File: src/rtl/param_frame_pkg.sv
// Shared types and constants for the parameter frame parser and the
// parameter controller it feeds (state encoding, framing bytes, parameter IDs).
package param_frame_pkg;

  typedef enum logic [3:0] {
    ST_IDLE,
    ST_HDR2,
    ST_ID,
    ST_V3,
    ST_V2,
    ST_V1,
    ST_V0,
    ST_CSUM,
    ST_PUB
  } state_t;

  localparam logic [7:0] HDR0    = 8'h55;
  localparam logic [7:0] HDR1    = 8'hAA;
  localparam logic [7:0] ID_NONE = 8'h00;

  // Signal generator
  localparam logic [7:0] ID_SG_FREQ   = 8'h01;
  localparam logic [7:0] ID_SG_AMPL   = 8'h02;
  localparam logic [7:0] ID_SG_OFFS   = 8'h03;
  localparam logic [7:0] ID_SG_PHASE  = 8'h04;
  localparam logic [7:0] ID_SG_WAVE   = 8'h05;

  // Scope
  localparam logic [7:0] ID_SC_TBASE  = 8'h10;
  localparam logic [7:0] ID_SC_TRLVL  = 8'h11;
  localparam logic [7:0] ID_SC_TRSRC  = 8'h12;
  localparam logic [7:0] ID_SC_TREDGE = 8'h13;
  localparam logic [7:0] ID_SC_PRETRG = 8'h14;
  localparam logic [7:0] ID_SC_CH1GN  = 8'h15;
  localparam logic [7:0] ID_SC_CH2GN  = 8'h16;
  localparam logic [7:0] ID_SC_CH1OF  = 8'h17;
  localparam logic [7:0] ID_SC_CH2OF  = 8'h18;
  localparam logic [7:0] ID_SC_ARM    = 8'h19;

  // Logic analyser
  localparam logic [7:0] ID_LA_RATE   = 8'h30;
  localparam logic [7:0] ID_LA_MASK   = 8'h31;
  localparam logic [7:0] ID_LA_TRVAL  = 8'h32;
  localparam logic [7:0] ID_LA_DEPTH  = 8'h33;
  localparam logic [7:0] ID_LA_ARM    = 8'h34;

  function automatic logic [15:0] sat_inc16(input logic [15:0] v);
    return (v == 16'hFFFF) ? v : v + 16'd1;
  endfunction

endpackage

File: src/rtl/param_frame_timeout.sv
// Inter-byte watchdog: counts enabled cycles since the last clear and flags
// (registered) the cycle in which the count reaches TIMEOUT_CYCLES.
module param_frame_timeout #(
  parameter int TIMEOUT_CYCLES = 1_000_000,
  parameter int CNT_W          = $clog2(TIMEOUT_CYCLES + 1)
) (
  input  logic clk,
  input  logic rst,
  input  logic clr,
  input  logic en,
  output logic expired
);

  localparam logic [CNT_W-1:0] LIMIT = CNT_W'(TIMEOUT_CYCLES);
  localparam logic [CNT_W-1:0] LAST  = CNT_W'(TIMEOUT_CYCLES - 1);

  logic [CNT_W-1:0] cnt;

  always_ff @(posedge clk) begin
    if (rst) begin
      cnt     <= '0;
      expired <= 1'b0;
    end else begin
      expired <= 1'b0;
      if (clr) begin
        cnt <= '0;
      end else if (en) begin
        // Hold at the limit so the flag fires once and the counter never wraps.
        if (cnt != LIMIT) cnt <= cnt + 1'b1;
        expired <= (cnt == LAST);
      end
    end
  end

endmodule

File: src/rtl/param_frame_parser.sv
// Byte-stream parser assembling framed parameter writes (55 AA ID V3 V2 V1 V0 [CSUM]).
// Define PARAM_FRAME_CHECKSUM_EN to add and check the trailing checksum byte.
module param_frame_parser
  import param_frame_pkg::*;
#(
  parameter int TIMEOUT_CYCLES = 1_000_000,
  parameter int CNT_W          = $clog2(TIMEOUT_CYCLES + 1)
) (
  input  logic        clk,
  input  logic        rst,
  input  logic [7:0]  rx_data,
  input  logic        rx_valid,
  output logic        rx_ready,
  output logic [7:0]  parameter_id,
  output logic [31:0] parameter_value,
  output logic        frame_ok,
  output logic        frame_err,
  output logic [15:0] err_cnt
);

  state_t      state;
  logic [7:0]  shadow_id;
  logic [31:0] shadow_val;
  logic        accept;
  logic        to_en;
  logic        expired;
`ifdef PARAM_FRAME_CHECKSUM_EN
  logic [7:0]  csum;
`endif

  assign accept = rx_valid && rx_ready;
  assign to_en  = (state != ST_IDLE) && (state != ST_PUB);

  param_frame_timeout #(
    .TIMEOUT_CYCLES (TIMEOUT_CYCLES),
    .CNT_W          (CNT_W)
  ) u_timeout (
    .clk     (clk),
    .rst     (rst),
    .clr     (accept),
    .en      (to_en),
    .expired (expired)
  );

  always_ff @(posedge clk) begin
    if (rst) begin
      state           <= ST_IDLE;
      rx_ready        <= 1'b1;
      parameter_id    <= ID_NONE;
      parameter_value <= 32'h0;
      frame_ok        <= 1'b0;
      frame_err       <= 1'b0;
      err_cnt         <= 16'h0;
      shadow_id       <= ID_NONE;
      shadow_val      <= 32'h0;
`ifdef PARAM_FRAME_CHECKSUM_EN
      csum            <= 8'h0;
`endif
    end else begin
      frame_ok     <= 1'b0;
      frame_err    <= 1'b0;
      parameter_id <= ID_NONE;
      rx_ready     <= 1'b1;
      if (state == ST_PUB) begin
        state <= ST_IDLE;
      end else if (accept) begin
        case (state)
          ST_IDLE: if (rx_data == HDR0) state <= ST_HDR2;
          ST_HDR2: begin
            if (rx_data == HDR1)      state <= ST_ID;
            else if (rx_data != HDR0) state <= ST_IDLE;
          end
          ST_ID: begin
            shadow_id <= rx_data;
`ifdef PARAM_FRAME_CHECKSUM_EN
            csum      <= rx_data;
`endif
            state     <= ST_V3;
          end
          ST_V3: begin
            shadow_val[31:24] <= rx_data;
`ifdef PARAM_FRAME_CHECKSUM_EN
            csum              <= csum + rx_data;
`endif
            state             <= ST_V2;
          end
          ST_V2: begin
            shadow_val[23:16] <= rx_data;
`ifdef PARAM_FRAME_CHECKSUM_EN
            csum              <= csum + rx_data;
`endif
            state             <= ST_V1;
          end
          ST_V1: begin
            shadow_val[15:8] <= rx_data;
`ifdef PARAM_FRAME_CHECKSUM_EN
            csum             <= csum + rx_data;
`endif
            state            <= ST_V0;
          end
          ST_V0: begin
            shadow_val[7:0] <= rx_data;
`ifdef PARAM_FRAME_CHECKSUM_EN
            csum            <= csum + rx_data;
            state           <= ST_CSUM;
`else
            if (shadow_id != ID_NONE) begin
              parameter_id    <= shadow_id;
              parameter_value <= {shadow_val[31:8], rx_data};
              frame_ok        <= 1'b1;
              rx_ready        <= 1'b0;
              state           <= ST_PUB;
            end else begin
              frame_err <= 1'b1;
              err_cnt   <= sat_inc16(err_cnt);
              state     <= ST_IDLE;
            end
`endif
          end
`ifdef PARAM_FRAME_CHECKSUM_EN
          ST_CSUM: begin
            if (rx_data == csum && shadow_id != ID_NONE) begin
              parameter_id    <= shadow_id;
              parameter_value <= shadow_val;
              frame_ok        <= 1'b1;
              rx_ready        <= 1'b0;
              state           <= ST_PUB;
            end else begin
              frame_err <= 1'b1;
              err_cnt   <= sat_inc16(err_cnt);
              state     <= ST_IDLE;
            end
          end
`endif
          default: state <= ST_IDLE;
        endcase
      end else if (expired) begin
        // A byte arriving in the expiry cycle takes the accept branch above instead.
        frame_err  <= 1'b1;
        err_cnt    <= sat_inc16(err_cnt);
        shadow_id  <= ID_NONE;
        shadow_val <= 32'h0;
        state      <= ST_IDLE;
      end
    end
  end

endmodule

File: config.mk
export PLATFORM = asap7
export DESIGN_NAME = param_frame_parser
export DESIGN_NICKNAME = d
export VERILOG_FILES = /design/src/rtl/param_frame_pkg.sv /design/src/rtl/param_frame_timeout.sv /design/src/rtl/param_frame_parser.sv
export SDC_FILE = /design/constraint.sdc
export NUM_CORES = 1
export LEC_CHECK = 0
export ABC_CLOCK_PERIOD_IN_PS = 230
export BUFFER_PORTS_ARGS = -buffer_cell BUFx2_ASAP7_75t_R
export CAP_MARGIN = 20
export CORE_ASPECT_RATIO = 0.8
export CORE_MARGIN = 2
export CORE_UTILIZATION = 50
export CORNER = BC
export CTS_BUF_LIST = BUFx8_ASAP7_75t_R BUFx16f_ASAP7_75t_R
export DETAILED_ROUTE_END_ITERATION = 16
export GPL_ROUTABILITY_DRIVEN = 0
export PLACE_DENSITY = 0.76
export SLEW_MARGIN = 10
export SYNTH_ARGS = -nofsm -noshare
export SYNTH_HDL_FRONTEND = slang
export SYNTH_SLANG_ARGS = --single-unit
File: constraint.sdc
# times in ps, capacitances in fF
create_clock -name clk -period 230 [get_ports clk]
set_clock_uncertainty 5 [all_clocks]
set_input_delay 11.5 -clock clk [delete_from_list [all_inputs] [get_ports clk]]
set_output_delay 11.5 -clock clk [all_outputs]
set_load 2 [all_outputs]
File: asap7_excerpts/config.mk
# Some lines of asap7/config.mk
# A value set with ?= is a default, which the design's own settings replace.
export DONT_USE_CELLS          = *x1p*_ASAP7* *xp*_ASAP7*
export DONT_USE_CELLS          += SDF* ICG*
export IO_PLACER_H             ?= M4
export IO_PLACER_V             ?= M5
export MIN_ROUTING_LAYER       ?= M2
export MIN_CLK_ROUTING_LAYER   ?= M4
export MAX_ROUTING_LAYER       ?= M7
File: asap7_excerpts/tech.lef
# Some lines of asap7/lef/asap7_tech_1x_201209.lef
LAYER M2
  TYPE ROUTING ;
  DIRECTION HORIZONTAL ;
  WIDTH 0.018 ;
  PITCH 0.045 0.036 ;
END M2
LAYER M3
  TYPE ROUTING ;
  DIRECTION VERTICAL ;
  PITCH 0.036 ;
  WIDTH 0.018 ;
END M3
LAYER M4
  TYPE ROUTING ;
  DIRECTION HORIZONTAL ;
  PITCH 0.048 ;
  WIDTH 0.024 ;
END M4
LAYER M5
  TYPE ROUTING ;
  DIRECTION VERTICAL ;
  PITCH 0.048 ;
  WIDTH 0.024 ;
END M5
LAYER M6
  TYPE ROUTING ;
  DIRECTION HORIZONTAL ;
  PITCH 0.064 ;
  WIDTH 0.032 ;
END M6
LAYER M7
  TYPE ROUTING ;
  DIRECTION VERTICAL ;
  PITCH 0.064 ;
  WIDTH 0.032 ;
  TYPE ROUTING ;
  DIRECTION VERTICAL ;
END M7
# Some lines of asap7/lef/asap7sc7p5t_28_R_1x_220121a.lef
SITE asap7sc7p5t
  CLASS CORE ;
  SIZE 0.054 BY 0.270 ;
END asap7sc7p5t
File: asap7_excerpts/setRC.tcl
# Some lines of asap7/setRC.tcl
# kohm/um and fF/um, for estimates until the routed wires are extracted.
set_layer_rc -layer M2 -resistance 4.62311E-02 -capacitance 1.84542E-01
set_layer_rc -layer M3 -resistance 3.63251E-02 -capacitance 1.53955E-01
set_layer_rc -layer M4 -resistance 2.03083E-02 -capacitance 1.89434E-01
set_layer_rc -layer M5 -resistance 1.93005E-02 -capacitance 1.71593E-01
set_layer_rc -layer M6 -resistance 1.18619E-02 -capacitance 1.76146E-01
set_layer_rc -layer M7 -resistance 1.25311E-02 -capacitance 1.47030E-01
set_wire_rc -signal -resistance 3.23151E-02 -capacitance 1.73323E-01
set_wire_rc -clock -resistance 5.13971E-02 -capacitance 1.44549E-01
File: asap7_excerpts/cells.lib
/* Parts of the Liberty data used for synthesis and timing (excerpt, values as in the source). It
   holds, for a selection of cell families, the type with the most instances after synthesis (run
   1). It also covers part of the worst setup path after layout (run 1). Some of that path's arcs
   have their delay table, with only the index points near the path's slews and loads. Further
   tables are examples, with their first few index points only. Units and nominal conditions, the
   same in each file, are given once. Everything else is left out. */
/* asap7/lib/NLDM/asap7sc7p5t_AO_RVT_FF_nldm_211120.lib.gz */
library (asap7sc7p5t_AO_RVT_FF_nldm_211120) {
  delay_model : table_lookup;
  capacitive_load_unit (1,ff);
  leakage_power_unit : "1pW";
  time_unit : "1ps";
  voltage_unit : "1V";
  input_threshold_pct_fall : 50;
  input_threshold_pct_rise : 50;
  nom_temperature : 0;
  nom_voltage : 0.77;
  output_threshold_pct_fall : 50;
  output_threshold_pct_rise : 50;
  slew_lower_threshold_pct_fall : 10;
  slew_lower_threshold_pct_rise : 10;
  slew_upper_threshold_pct_fall : 90;
  slew_upper_threshold_pct_rise : 90;
  operating_conditions (PVT_0P77V_0C) {
    process : 1;
    temperature : 0;
    voltage : 0.77;
  }
  lu_table_template (delay_template_7x7_x1) {
    variable_1 : input_net_transition;
    variable_2 : total_output_net_capacitance;
  }
  cell (AOI21x1_ASAP7_75t_R) {
    area : 0.11664;
    pin (Y) {
      direction : output;
      function : "(!A1 * !B) + (!A2 * !B)";
      timing () {
        related_pin : "A1";
        timing_sense : negative_unate;
        timing_type : combinational;
        cell_fall (delay_template_7x7_x1) {
          index_1 ("20, 40");
          index_2 ("5.76, 11.52");
          values ( \
            "21.0177, 32.4802", \
            "26.7816, 38.7361" \
          );
        }
      }
    }
    pin (A1) {
      direction : input;
      capacitance : 1.23979;
      rise_capacitance : 1.22328;
      fall_capacitance : 1.23979;
    }
    pin (A2) {
      direction : input;
      capacitance : 1.08977;
      rise_capacitance : 1.08884;
      fall_capacitance : 1.08977;
    }
    pin (B) {
      direction : input;
      capacitance : 1.24162;
      rise_capacitance : 1.24162;
      fall_capacitance : 1.23913;
    }
  }
}
/* asap7/lib/NLDM/asap7sc7p5t_INVBUF_RVT_FF_nldm_220122.lib.gz */
library (asap7sc7p5t_INVBUF_RVT_FF_nldm_211120) {
  cell (INVx1_ASAP7_75t_R) {
    area : 0.04374;
    leakage_power () {
      value : 32.6162;
    }
    pin (Y) {
      direction : output;
      function : "!A";
    }
    pin (A) {
      direction : input;
      capacitance : 0.683716;
      rise_capacitance : 0.683678;
      fall_capacitance : 0.683716;
    }
  }
}
/* asap7/lib/NLDM/asap7sc7p5t_OA_RVT_FF_nldm_211120.lib.gz */
library (asap7sc7p5t_OA_RVT_FF_nldm_211120) {
  cell (OA211x2_ASAP7_75t_R) {
    area : 0.11664;
    leakage_power () {
      value : 109.87;
    }
    pin (Y) {
      direction : output;
      function : "(A1 * B * C) + (A2 * B * C)";
    }
    pin (A1) {
      direction : input;
      capacitance : 0.541166;
      rise_capacitance : 0.536639;
      fall_capacitance : 0.541166;
    }
    pin (A2) {
      direction : input;
      capacitance : 0.570419;
      rise_capacitance : 0.570067;
      fall_capacitance : 0.570419;
    }
    pin (B) {
      direction : input;
      capacitance : 0.437017;
      rise_capacitance : 0.437017;
      fall_capacitance : 0.430291;
    }
    pin (C) {
      direction : input;
      capacitance : 0.447261;
      rise_capacitance : 0.447261;
      fall_capacitance : 0.439142;
    }
  }
}
/* asap7/lib/NLDM/asap7sc7p5t_SIMPLE_RVT_FF_nldm_211120.lib.gz */
library (asap7sc7p5t_SIMPLE_RVT_FF_nldm_250407) {
  lu_table_template (delay_template_7x7) {
    variable_1 : input_net_transition;
    variable_2 : total_output_net_capacitance;
  }
  cell (AND2x2_ASAP7_75t_R) {
    area : 0.08748;
    pin (Y) {
      direction : output;
      function : "(A * B)";
      timing () {
        related_pin : "B";
        timing_sense : positive_unate;
        timing_type : combinational;
        cell_rise (delay_template_7x7) {
          index_1 ("5, 10");
          index_2 ("1.44, 2.88");
          values ( \
            "14.5526, 17.064", \
            "16.0074, 18.5079" \
          );
        }
      }
    }
    pin (A) {
      direction : input;
      capacitance : 0.565527;
      rise_capacitance : 0.565527;
      fall_capacitance : 0.554236;
    }
    pin (B) {
      direction : input;
      capacitance : 0.577011;
      rise_capacitance : 0.576139;
      fall_capacitance : 0.577011;
    }
  }
  cell (AND5x1_ASAP7_75t_R) {
    area : 0.11664;
    pin (Y) {
      direction : output;
      function : "(A * B * C * D * E)";
      timing () {
        related_pin : "E";
        timing_sense : positive_unate;
        timing_type : combinational;
        cell_rise (delay_template_7x7) {
          index_1 ("10, 20");
          index_2 ("5.76, 11.52");
          values ( \
            "43.8972, 59.8088", \
            "44.9093, 60.8201" \
          );
        }
      }
    }
    pin (A) {
      direction : input;
      capacitance : 0.565781;
      rise_capacitance : 0.563914;
      fall_capacitance : 0.565781;
    }
    pin (B) {
      direction : input;
      capacitance : 0.521039;
      rise_capacitance : 0.521039;
      fall_capacitance : 0.510908;
    }
    pin (C) {
      direction : input;
      capacitance : 0.519626;
      rise_capacitance : 0.519626;
      fall_capacitance : 0.508592;
    }
    pin (D) {
      direction : input;
      capacitance : 0.519304;
      rise_capacitance : 0.519304;
      fall_capacitance : 0.507665;
    }
    pin (E) {
      direction : input;
      capacitance : 0.560405;
      rise_capacitance : 0.560405;
      fall_capacitance : 0.547897;
    }
  }
  cell (NAND2x1_ASAP7_75t_R) {
    area : 0.08748;
    cell_leakage_power : 73.0228;
    leakage_power () {
      value : 73.0228;
    }
    pin (Y) {
      direction : output;
      function : "(!A) + (!B)";
    }
    pin (A) {
      direction : input;
      capacitance : 1.07898;
      rise_capacitance : 1.07898;
      fall_capacitance : 1.04531;
    }
    pin (B) {
      direction : input;
      capacitance : 1.08055;
      rise_capacitance : 1.07894;
      fall_capacitance : 1.08055;
    }
  }
  cell (OR3x1_ASAP7_75t_R) {
    area : 0.08748;
    pin (Y) {
      direction : output;
      function : "(A) + (B) + (C)";
      timing () {
        related_pin : "A";
        timing_sense : positive_unate;
        timing_type : combinational;
        cell_fall (delay_template_7x7) {
          index_1 ("40, 80, 160");
          index_2 ("1.44, 2.88, 5.76, 11.52");
          values ( \
            "29.1725, 33.542, 41.0852, 54.8386", \
            "35.8486, 40.2492, 47.8224, 61.7935", \
            "46.103, 50.6897, 58.3465, 72.2511" \
          );
        }
      }
    }
    pin (A) {
      direction : input;
      capacitance : 0.653695;
      rise_capacitance : 0.653695;
      fall_capacitance : 0.652467;
    }
    pin (B) {
      direction : input;
      capacitance : 0.613187;
      rise_capacitance : 0.60146;
      fall_capacitance : 0.613187;
    }
    pin (C) {
      direction : input;
      capacitance : 0.646268;
      rise_capacitance : 0.633163;
      fall_capacitance : 0.646268;
    }
  }
  cell (XNOR2x2_ASAP7_75t_R) {
    area : 0.16038;
    pin (Y) {
      direction : output;
      function : "(A * B) + (!A * !B)";
      timing () {
        related_pin : "B";
        timing_sense : non_unate;
        timing_type : combinational;
        cell_rise (delay_template_7x7) {
          index_1 ("10, 20, 40");
          index_2 ("1.44, 2.88, 5.76");
          values ( \
            "21.748, 24.0141, 28.081", \
            "24.3823, 26.647, 30.717", \
            "27.984, 30.251, 34.3231" \
          );
        }
      }
    }
    pin (A) {
      direction : input;
      capacitance : 1.08224;
      rise_capacitance : 1.07583;
      fall_capacitance : 1.08224;
    }
    pin (B) {
      direction : input;
      capacitance : 1.01434;
      rise_capacitance : 1.01434;
      fall_capacitance : 0.918217;
    }
  }
}
/* asap7/lib/NLDM/asap7sc7p5t_SEQ_RVT_FF_nldm_220123.lib */
library (asap7sc7p5t_SEQ_RVT_FF_nldm_220123) {
  lu_table_template (delay_template_7x7) {
    variable_1 : input_net_transition;
    variable_2 : total_output_net_capacitance;
  }
  power_lut_template (passive_power_template_7x1) {
    variable_1 : input_transition_time;
  }
  cell (DFFHQNx1_ASAP7_75t_R) {
    area : 0.2916;
    leakage_power () {
      value : 150.698;
    }
    pin (QN) {
      direction : output;
      function : "IQN";
      timing () {
        related_pin : "CLK";
        timing_sense : non_unate;
        timing_type : rising_edge;
        cell_rise (delay_template_7x7) {
          index_1 ("5, 10");
          index_2 ("1.44, 2.88");
          values ( \
            "37.0862, 42.5329", \
            "38.6193, 44.0722" \
          );
        }
      }
    }
    pin (CLK) {
      direction : input;
      capacitance : 0.52201;
      rise_capacitance : 0.517449;
      fall_capacitance : 0.52201;
      internal_power () {
        when : "(!D * !QN)";
        fall_power (passive_power_template_7x1) {
          index_1 ("5, 10, 20");
          values ( \
            "0.729938, 0.724046, 0.718802" \
          );
        }
      }
    }
    pin (D) {
      direction : input;
      capacitance : 0.62135;
      rise_capacitance : 0.62135;
      fall_capacitance : 0.619256;
    }
    ff (IQN,IQNN) {
      clocked_on : "CLK";
      next_state : "!D";
    }
  }
}
* Use of the excerpt's cells after synthesis (run 1) *
cells by type
  cell type                      count  area of all instances (um2)
  DFFHQNx1                       116    33.826
  NAND2x1                        79     6.911
  INVx1                          75     3.280
  OA211x2                        72     8.398
  OR3x1                          21     1.837
  AND2x2                         12     1.050
  XNOR2x2                        6      0.962
  AOI21x1                        5      0.583
  AND5x1                         4      0.467
  types not in the excerpt (19)  165    15.615
  all cells                      555    72.929

* Slew, load and delay along the final worst setup path (run 1) *
Loads are pin plus wire capacitance. Wire resistance can move a delay away from a plain table lookup.

start of the path
  path type = register -> register
  launch clock arrival = 63.0 ps

arc by arc
  cell type  pins       edges         input wire delay (ps)  slew at the input (ps)  output load (fF)  cell delay (ps)
  DFFHQNx1   CLK -> QN  rise -> rise  0.0                    8.5                     1.48              38.3
  AND4x1     C -> Y     rise -> rise  0.1                    17.5                    0.85              23.6
  AND5x1     E -> Y     rise -> rise  0.1                    11.1                    4.52              40.1
  AOI21x1    A1 -> Y    rise -> fall  1.1                    35.1                    7.28              27.9
  OR3x1      A -> Y     fall -> fall  1.2                    42.2                    2.96              34.0
  XNOR2x2    B -> Y     fall -> rise  0.2                    20.6                    0.85              23.5
  AND2x2     B -> Y     rise -> rise  0.1                    7.2                     0.70              13.9

at the end point
  data arrival time = 267.2 ps
  data required time = 272.9 ps
  slack = 5.7 ps

==> results of run 1 <==
-- synthesized netlist by cell type, drive strengths merged, types with 5 or more instances --
master | count | area [µm²]
OA211 | 72 | 8.40
BUF | 35 | 2.76
OR4 | 15 | 1.53
AND3 | 30 | 2.64
XNOR2 | 6 | 0.962
OAI21 | 14 | 1.63
AND4 | 10 | 1.02
NOR2 | 13 | 1.14
OR2 | 13 | 1.14
AO21 | 18 | 1.57
DFFHQN | 116 | 33.8
AND2 | 12 | 1.05
NAND2 | 79 | 6.91
AOI21 | 5 | 0.583
OR3 | 23 | 2.04
INV | 76 | 3.34
-- worst paths after layout --
check                               endpoint  depth (start not counted)
setup / recovery     err_cnt[4]$_SDFFE_PP0P_                          6
setup reg to reg     err_cnt[4]$_SDFFE_PP0P_                          6
hold / removal    shadow_val[8]$_SDFFE_PP0P_                          4
hold reg to reg   parameter_id[3]$_SDFF_PP0_                          1
-- registers in the layout, summed over array words and instances (netlist names) --
signal and count:
rx_ready 1, shadow_val 24, err_cnt 16, parameter_value 32
parameter_id 8, u_timeout.cnt 20, state 4, u_timeout.expired 1
shadow_id 8, frame_ok 1, frame_err 1
-- where the power goes --
part / total [W] / internal (W) / switching, W
combinational: 0.000112 / 0.0000527 / 0.0000592
sequential: 0.000796 / 0.000784 / 0.0000123
clock: 0.00114 / 0.000789 / 0.000348
-- placed cells by master, fill, tap and decap left out, types with 6 or more instances in the layout --
| cell type | count |
|---|---|
| BUFx3 | 33 |
| INVx1 | 76 |
| AND4x1 | 10 |
| DFFHQNx1 | 116 |
| BUFx6f | 8 |
| OA211x2 | 72 |
| NAND2x1 | 79 |
| NOR2x1 | 13 |
| XNOR2x2 | 6 |
| AND3x1 | 29 |
| OR2x2 | 13 |
| OAI21x1 | 14 |
| OR3x1 | 21 |
| AND2x2 | 12 |
| OR4x1 | 15 |
| AO21x1 | 18 |
| BUFx16f | 17 |
| BUFx2 | 100 |
-- cell families after synthesis --
family          count (synthesis)
flops                         116
compound gates                116
buf+inv                       111
simple gates                  205
xor+xnor                        7
-- metrics by stage --
step,area (µm²),std cells,utilization
floorplan,72.9,555,-
global placement,81.5,707,0.576
detailed placement,81.5,707,0.576
CTS,90.2,762,0.637
global route,90.7,767,0.641
finish,90.7,767,0.641
-- critical path: cells and delay by family, from the launching register on --
| family | cells | cell delay (ps) |
|---|---|---|
| AOI/OAI and AO/OA | 1 | 28 |
| and+or+nand+nor | 4 | 112 |
| xor gates and xnor gates | 1 | 24 |
| DFF | 1 | 38 |
-- what timing repair did --
item | 4_1_cts | 5_1_grt
setup buffers | 0 | 2
endpoints found under the setup margin | 0 | 13
endpoints found under the hold margin | 46 | 4
hold buffers | 28 | 3
gates resized for setup | 0 | 1
-- final cells by class --
class	count	area (µm²)	share of cell area
Sequential cell	116	33.8	0.373
Timing Repair Buffer	142	11.6	0.128
Clock buffer	22	6.33	0.0698
Multi-Input combinational cell	328	33.0	0.364
Tap cell	78	2.27	0.0251
Clock inverter	5	0.306	0.00338
Inverter	76	3.34	0.0368
-- per-layer routing --
layer	wire length, µm	share of wire	GRT usage	up-vias
M7	0	0	0	-
M6	0	0	0	0
M5	52	0.038	0.0202	0
M4	119	0.087	0.0310	52
M3	635	0.46	0.120	257
M2	562	0.41	0.149	2697
M1	-	-	-	2133
==> out/metrics.cfg, run 1 <==
[logic_synthesis]
synth-compound-area-share=0.181
synth-seq-cells=116
postSynth.asyncResetShare=0
ys_seq_area_frac=0.464
yosysWarnings=1
ys_types=28
synth.avg_cell_area_um2=0.131
synth_comb_area_leader=simple AND/OR/NAND/NOR gates
synth_ff_type=DFFHQNx1
synth-simple-area-share=0.257
synth_fp_nets=566
synthXorXnorAreaFrac=0.0154
synthCells=555
syn-cell-area_um2=72.9
yosys.area_share.adder=0

[cts]
cts_buffers=17
cts_tree=built
cts.sinks=116
clkSlewWorstSetupHoldPaths_ps=9
clkLatencyLatePin_ps=63
root_buffer=BUFx8
clockBufferDepth=2
htreeDepth=4

[pwr]
p_per_area_mw_per_mm2=22600
power_w=0.00205
ir_drop_v=0.00860
leakagePower_nw=64.3

[setup_path]
worstPathRequired_ps=273
startpoint=shadow_id[6]$_SDFFE_PP0P_
cp_cell_sequence=AND4x1 -> AND5x1 -> AOI21x1 -> OR3x1 -> XNOR2x2 -> AND2x2
critical_path_arrival_ps=267
start_kind=flop
r2r_setup_slack_ps=6
slowest_stage=AND5x1
cp-end-kind=flop
path_class=flop to flop
worstPathMaxFanout=9
slowest_delay_ps=40
r2r-start=shadow_id[6]$_SDFFE_PP0P_

[floorplanning]
core-area_um2=142
fp.dieH_um=14.8
start_util=0.515
dieArea_um2=259
io_pins=70
dieWidth_um=17.5
rows=39

[placed_design]
post-place-ws_ps=0.717
dp_hpwl_um=961
io_buffers=69

[route]
drc=0
avgViaCountPerCell=6.70
ant_nets=0
first_pass_iters=3
routed_wl_mm=1.37
drtIter0Drc=184
post_drt_wl_per_cell_um=1.78
num_vias=5139

[hold_path]
worstHoldStart=rx_data[0]
min_path_type=input port to flop

[timing]
setup_viol=0
hold_ws_ps=1.44
final.setup.worst_slack_ps=5.72
max-slew-margin-rel=0.800
finalHoldViolCount=0
setup_tns_ps=0
rsz0062_at_grt=no
tightest_slew_ps=64.1
layout_worst_path_cycle_share=0.975
slew_viol_final=0
fin_crit_ps=224
max_freq_mhz=4460

[global_routing]
grt_max_degree=66
grt_pass1_vias=4710
overflow=0
grt_use_total=0.0653
grt_pass1_wl_mm=2.21

[cells_and_area]
diodes=0
drive_above_1_share=0.406
nets=692
syn2layout_area_growth_pct=24.4
fillers=694

[job]
max_cap_viol_count=0

[status]
status=finished, final reports clean

Note: power is estimated with default switching activity, not from simulation.
==> run 2: changes to the inputs <==
- PLACE_DENSITY: 0.76 -> 0.74
- SYNTH_HIERARCHICAL: not set -> 1
- SYNTH_MINIMUM_KEEP_SIZE: not set -> 0
==> run 2 against run 1 <==
Against the previous run: the flow now finishes with violations (negative hold slack); hold slack lost 2.6 ps; final cell count grew 2.5%; sequential share of layout area shrank 0.60 points; sequential cell count is the same; total power grew 1.2%; cell area grew 1.6%; global-route usage grew 0.43 points; via count grew 4.9%; critical path depth is the same; register-to-register slack gained 4 ps; first-iteration DRC count shrank 0.54%; synthesized cell count grew 3.2%; largest cell class is now multi-input combinational cells.
==> out/metrics.cfg, run 2 <==
[logic_synthesis]
ys_seq_area_frac=0.446  ; was 0.464
synth_commonest_cells=DFFHQNx1, NAND2x1, INVx1, OA211x2, AND3x1  ; unchanged
postSynth.asyncResetShare=0  ; unchanged
synthXorXnorAreaFrac=0.0277  ; was 0.0154
yosys.area_share.adder=0  ; unchanged
yosysMostFrequentCell=DFFHQNx1  ; unchanged
synthCells=573  ; was 555
synth-compound-area-share=0.159  ; was 0.181
synth-simple-area-share=0.274  ; was 0.257
yosysWarnings=33  ; was 1
syn-cell-area_um2=75.8  ; was 72.9 µm²
synth-seq-cells=116  ; unchanged
synth_area_leaders=DFFHQNx1, OA211x2, NAND2x1  ; unchanged
ys_types=35  ; was 28
synth_area_leader_cell=DFFHQNx1  ; unchanged
synth_fp_nets=584  ; was 566
synth_ff_type=DFFHQNx1  ; unchanged
synth_comb_area_leader=simple AND/OR/NAND/NOR gates  ; unchanged
yosysTopAreaCellShare=0.446  ; was 0.464
synth.avg_cell_area_um2=0.132  ; was 0.131 µm²

[cts]
clkSlewWorstSetupHoldPaths_ps=9  ; about the same
htreeDepth=4  ; unchanged
clockBufferDepth=2  ; unchanged
postCtsSetupRepairBufs=0  ; unchanged
cts_buffers=17  ; unchanged
root_buffer=BUFx8  ; unchanged
cts.sinks=116  ; unchanged
clkLatencyLatePin_ps=63  ; about the same
cts_tree=built  ; unchanged

[route]
num_vias=5391  ; was 5139
ant_nets=0  ; unchanged
routed_wl_mm=1.52  ; was 1.37 mm
drtIter0Drc=183  ; was 184
drc=0  ; unchanged
first_pass_iters=4  ; was 3
avgViaCountPerCell=6.86  ; was 6.70
post_drt_wl_per_cell_um=1.94  ; was 1.78 µm

[timing]
max-slew-margin-rel=0.760  ; was 0.800
layout_worst_path_cycle_share=0.960  ; was 0.975
max_freq_mhz=4530  ; was 4460 MHz
tightest_slew_ps=76.9  ; was 64.1 ps
setup_tns_ps=0  ; unchanged
slew_viol_final=0  ; unchanged
setup_viol=0  ; unchanged
hold_ws_ps=-1.17  ; was 1.44 ps
finalHoldViolCount=1  ; was 0
rsz0062_at_grt=no  ; unchanged
fin_crit_ps=221  ; was 224 ps

[floorplanning]
fp.dieH_um=15.0  ; was 14.8 µm
dieArea_um2=267  ; was 259 µm²
dieWidth_um=17.8  ; was 17.5 µm
io_pins=70  ; unchanged
core-area_um2=148  ; was 142 µm²
start_util=0.512  ; was 0.515
rows=40  ; was 39

[cells_and_area]
nets=704  ; was 692
drive_above_1_share=0.405  ; was 0.406
diodes=0  ; unchanged
reg_top3=parameter_value x32, shadow_val x24, u_timeout/cnt x20  ; was parameter_value x32, shadow_val x24, u_timeout.cnt x20
layout_common_cells=DFFHQNx1, BUFx2, INVx1, NAND2x1, OA211x2  ; was DFFHQNx1, BUFx2, NAND2x1
syn2layout_area_growth_pct=21.5  ; was 24.4%
layout_commonest_cell=DFFHQNx1  ; unchanged
largest_reg_flops=32  ; unchanged
top_register=parameter_value  ; unchanged

[global_routing]
overflow=0  ; unchanged
grt_use_total=0.0696  ; was 0.0653
grt_max_degree=46  ; was 66
grt_pass1_vias=4968  ; was 4710
grt_pass1_wl_mm=2.45  ; was 2.21 mm

[pwr]
ir_drop_v=0.00791  ; was 0.00860 V
leakagePower_nw=64.6  ; was 64.3 nW
p_per_area_mw_per_mm2=22500  ; was 22600 mW/mm²

[status]
status=complete, but fails checks  ; was finished, final reports clean
failed_checks=negative hold slack

[setup_path]
start_kind=flop  ; unchanged
path_class=flop to flop  ; unchanged
critical_path_arrival_ps=262  ; was 267 ps
cp-end-kind=flop  ; unchanged
worstPathMaxFanout=9  ; unchanged
worstPathRequired_ps=271  ; was 273 ps

[placed_design]
io_buffers=69  ; unchanged
dp_hpwl_mm=1.05  ; was 961 µm

[hold_path]
min_path_type=input port to flop  ; unchanged

[job]
max_cap_viol_count=0  ; unchanged

-- run 2: layout make-up --
cell class	count	area [µm²]
fillers	675	56.0
multi-input cells	343	34.9
flip-flops and latches	116	33.8
repair buffers	134	10.4
clock buffers	23	6.50
inverters	81	3.59
well taps	80	2.33
clock inverters	9	0.569
-- run 2: worst max-delay path: stages, from the launching register on --
cell	delay [ps]
DFFHQNx1	39
AND4x1	25
AND5x2	33
AOI21x1	23
OR4x2	45
OAI21x1	11
AND3x2	21
-- run 2: logic make-up (layout without fill, tap and decap cells) --
logic type,after synthesis,in the layout
AOI/OAI and AO/OA,107,107
xor gates and xnor gates,13,13
buffers and inverters,114,247
DFF,116,116
and+or+nand+nor,223,223
-- run 2: worst paths after layout --
check | from | end | slack, ps | cells past startpoint
worst max-delay path | shadow_id[7]$_SDFFE_PP0P_ | err_cnt[11]$_SDFFE_PP0P_ | 9 | 6
worst min-delay path | rx_data[2] | shadow_val[18]$_SDFFE_PP0P_ | -1 | 5
worst max register to register | shadow_id[7]$_SDFFE_PP0P_ | err_cnt[11]$_SDFFE_PP0P_ | 9 | 6
worst min register to register | shadow_id[2]$_SDFFE_PP0P_ | parameter_id[2]$_SDFF_PP0_ | 37 | 1
-- run 2: repair_timing --
| item | in CTS | in global routing |
|---|---|---|
| hold buffers | 29 | 0 |
| gates resized for setup | 0 | 0 |
| hold endpoints to repair | 42 | 0 |
-- run 2: report_power, final --
part	total (W)	switching, W	internal [W]	leakage, nW
clock	0.00119	0.000375	0.000815	6.80
sequential	0.000788	0.00000974	0.000778	19.0
combinational	0.0000911	0.0000499	0.0000411	38.8
-- run 2: layer usage --
| metal | track usage | vias to the layer above | wire (µm) |
|---|---|---|---|
| M1 | - | 2161 | - |
| M2 | 0.167 | 2841 | 644 |
| M3 | 0.121 | 340 | 663 |
| M4 | 0.0361 | 49 | 179 |
| M5 | 0.0192 | 0 | 35 |
| M6 | 0 | 0 | 0 |
| M7 | 0 | - | 0 |
-- run 2: through the flow --
step           total power (W)  setup slack (ps)   util  area (µm²)  cells
6_report               0.00207              9.29  0.622        92.2    786
5_1_grt                0.00211              4.42  0.622        92.2    786
4_1_cts                0.00207              13.7  0.622        92.2    786
3_5_place_dp          0.000890              12.0  0.560        83.0    725
3_3_place_gp          0.000888              16.0  0.560        83.0    725
2_1_floorplan         0.000879              17.6      -        75.8    573
==> run 3: changes to the inputs <==
- ABC_CLOCK_PERIOD_IN_PS: 230 -> 250
- PLACE_DENSITY: 0.74 -> 0.72
- SLEW_MARGIN: 10 -> not set
- clock period: 230 -> 250 ps (I/O delays scaled with it)
==> run 3 against run 2 <==
Against the previous run: the flow now finishes without violations; maximum frequency shrank 6.7%; core utilization shrank 1.6 points; sequential share of layout area grew 0.97 points; wire length shrank 1.3%; sequential power shrank 7.7%; final cell count shrank 3.3%; register-to-register slack gained 4 ps; clock power shrank 9%; critical endpoint is now shadow_id[6]$_SDFFE_PP0P_; highest routed layer unchanged.
==> out/metrics.cfg, run 3 (synthesized netlist as in run 2, its figures left out) <==
[floorplanning]
dieWidth_um=17.8  ; unchanged
rows=40  ; unchanged
dieArea_um2=267  ; unchanged
fp.dieH_um=15.0  ; unchanged
io_pins=70  ; unchanged
core-area_um2=148  ; unchanged
start_util=0.512  ; unchanged

[timing]
rsz0062_at_grt=no  ; unchanged
setup_viol=0  ; unchanged
setup_tns_ps=0  ; unchanged
hold_ws_ps=0.977  ; was -1.17 ps
layout_worst_path_cycle_share=0.946  ; was 0.960
max_freq_mhz=4230  ; was 4530 MHz
slew_viol_final=0  ; unchanged
finalHoldViolCount=0  ; was 1
fin_crit_ps=236  ; was 221 ps
tightest_slew_ps=98.5  ; was 76.9 ps
max-slew-margin-rel=0.692  ; was 0.760

[cells_and_area]
drive_above_1_share=0.381  ; was 0.405
nets=678  ; was 704
syn2layout_area_growth_pct=18.4  ; was 21.5%
ff_latch_area_um2=33.8  ; unchanged
layout_commonest_cell=DFFHQNx1  ; unchanged
diodes=0  ; unchanged
top_register=parameter_value  ; unchanged
reg_top3=parameter_value x32, shadow_val x24, u_timeout/cnt x20  ; unchanged
layout_common_cells=DFFHQNx1, BUFx2, INVx1  ; was DFFHQNx1, BUFx2, INVx1, NAND2x1, OA211x2
post-route-util=0.606  ; was 0.622
largest_reg_flops=32  ; unchanged
final_cells=760  ; was 786
multiInputGateArea_um2=34.9  ; unchanged
fillers=734  ; was 675
fin_area_um2=89.8  ; was 92.2 µm²

[route]
wl_m2_um=652  ; was 644 µm
avgViaCountPerCell=6.92  ; was 6.86
drc=0  ; unchanged
drtIter0Drc=136  ; was 183
ant_nets=0  ; unchanged
first_pass_iters=4  ; unchanged
m3_length_um=674  ; was 663 µm
routed_wl_mm=1.50  ; was 1.52 mm
dr_wl_m4_um=144  ; was 179 µm
num_vias=5257  ; was 5391
post_drt_wl_per_cell_um=1.98  ; was 1.94 µm

[cts]
cts-resized-gates=0  ; unchanged
clkSlewWorstSetupHoldPaths_ps=9  ; about the same
postCtsSetupRepairBufs=0  ; unchanged
root_buffer=BUFx8  ; unchanged
cts.sinks=116  ; unchanged
cts_buffers=17  ; unchanged
clkLatencyLatePin_ps=59  ; was 63 ps
cts_hold_buf=27  ; was 29
clockBufferDepth=2  ; unchanged
htreeDepth=4  ; unchanged
cts_tree=built  ; unchanged

[global_routing]
grt_max_degree=57  ; was 46
overflow=0  ; unchanged
grt_use_total=0.0680  ; was 0.0696
grt_pass1_wl_mm=2.40  ; was 2.45 mm
grt_pass1_vias=4916  ; was 4968

[pwr]
ir_drop_v=0.00788  ; was 0.00791 V
p_per_area_mw_per_mm2=21000  ; was 22500 mW/mm²
leakagePower_nw=61.1  ; was 64.6 nW

[setup_path]
cp-end-kind=flop  ; unchanged
path_class=flop to flop  ; unchanged
worstPathRequired_ps=292  ; was 271 ps
critical_path_arrival_ps=278  ; was 262 ps
worstPathMaxFanout=16  ; was 9
start_kind=flop  ; unchanged

[job]
max_cap_viol_count=0  ; unchanged

[status]
status=finished, final reports clean  ; was complete, but fails checks

[placed_design]
io_buffers=69  ; unchanged
placed_area_um2=80.9  ; was 83.0 µm²
dp_hpwl_mm=1.04  ; was 1.05 mm
dp.cells=701  ; was 725

[hold_path]
min_path_type=input port to flop  ; unchanged

run 3: cell count changes in the layout (fill, tap and decap cells not counted), sizes merged:
cell,before,now
INV,90,91
BUF,157,130
run 3: power by group:
part	total, W	leakage [nW]	internal [W]	switching [W]
logic	0.0000774	35.4	0.0000343	0.0000431
registers	0.000727	19.0	0.000716	0.0000104
clock network	0.00108	6.68	0.000730	0.000348
run 3: routing by layer:
metal | vias to the layer above | GRT usage | share of wire
M7 | - | 0 | 0
M6 | 0 | 0 | 0
M5 | 0 | 0.0174 | 0.021
M4 | 45 | 0.0291 | 0.096
M3 | 285 | 0.121 | 0.45
M2 | 2819 | 0.166 | 0.43
M1 | 2108 | - | -
run 3: final cells by class:
class | instances | area share
clock buffer | 22 | 0.0705
clock inverter | 10 | 0.00698
inverter | 81 | 0.0399
multi-input combinational | 343 | 0.389
sequential | 116 | 0.377
tap | 80 | 0.0260
timing repair buffer | 108 | 0.0909
run 3: metrics by stage:
step	power (W)	worst slack [ps]
after detailed placement	0.000814	17.3
final	0.00188	13.6
after floorplan	0.000809	37.6
after global routing	0.00192	8.66
after global placement	0.000813	23.5
after CTS	0.00189	18.3
run 3: worst paths after layout:
path	depth (start not counted)	slack, ps	to	startpoint
hold / removal	5	1	state[0]$_SDFFE_PP0P_	rst
setup / recovery	6	14	shadow_id[6]$_SDFFE_PP0P_	state[0]$_SDFFE_PP0P_
hold reg to reg	1	35	parameter_id[7]$_SDFF_PP0_	shadow_id[7]$_SDFFE_PP0P_
setup reg to reg	6	14	shadow_id[6]$_SDFFE_PP0P_	state[0]$_SDFFE_PP0P_
run 3: worst max-delay path, stage by stage (launching register included):
cell	delay (ps)
DFFHQNx1	57
NAND3x2	23
NOR2x2	19
OR2x2	24
AO21x1	48
NAND2x1	18
OA211x2	22
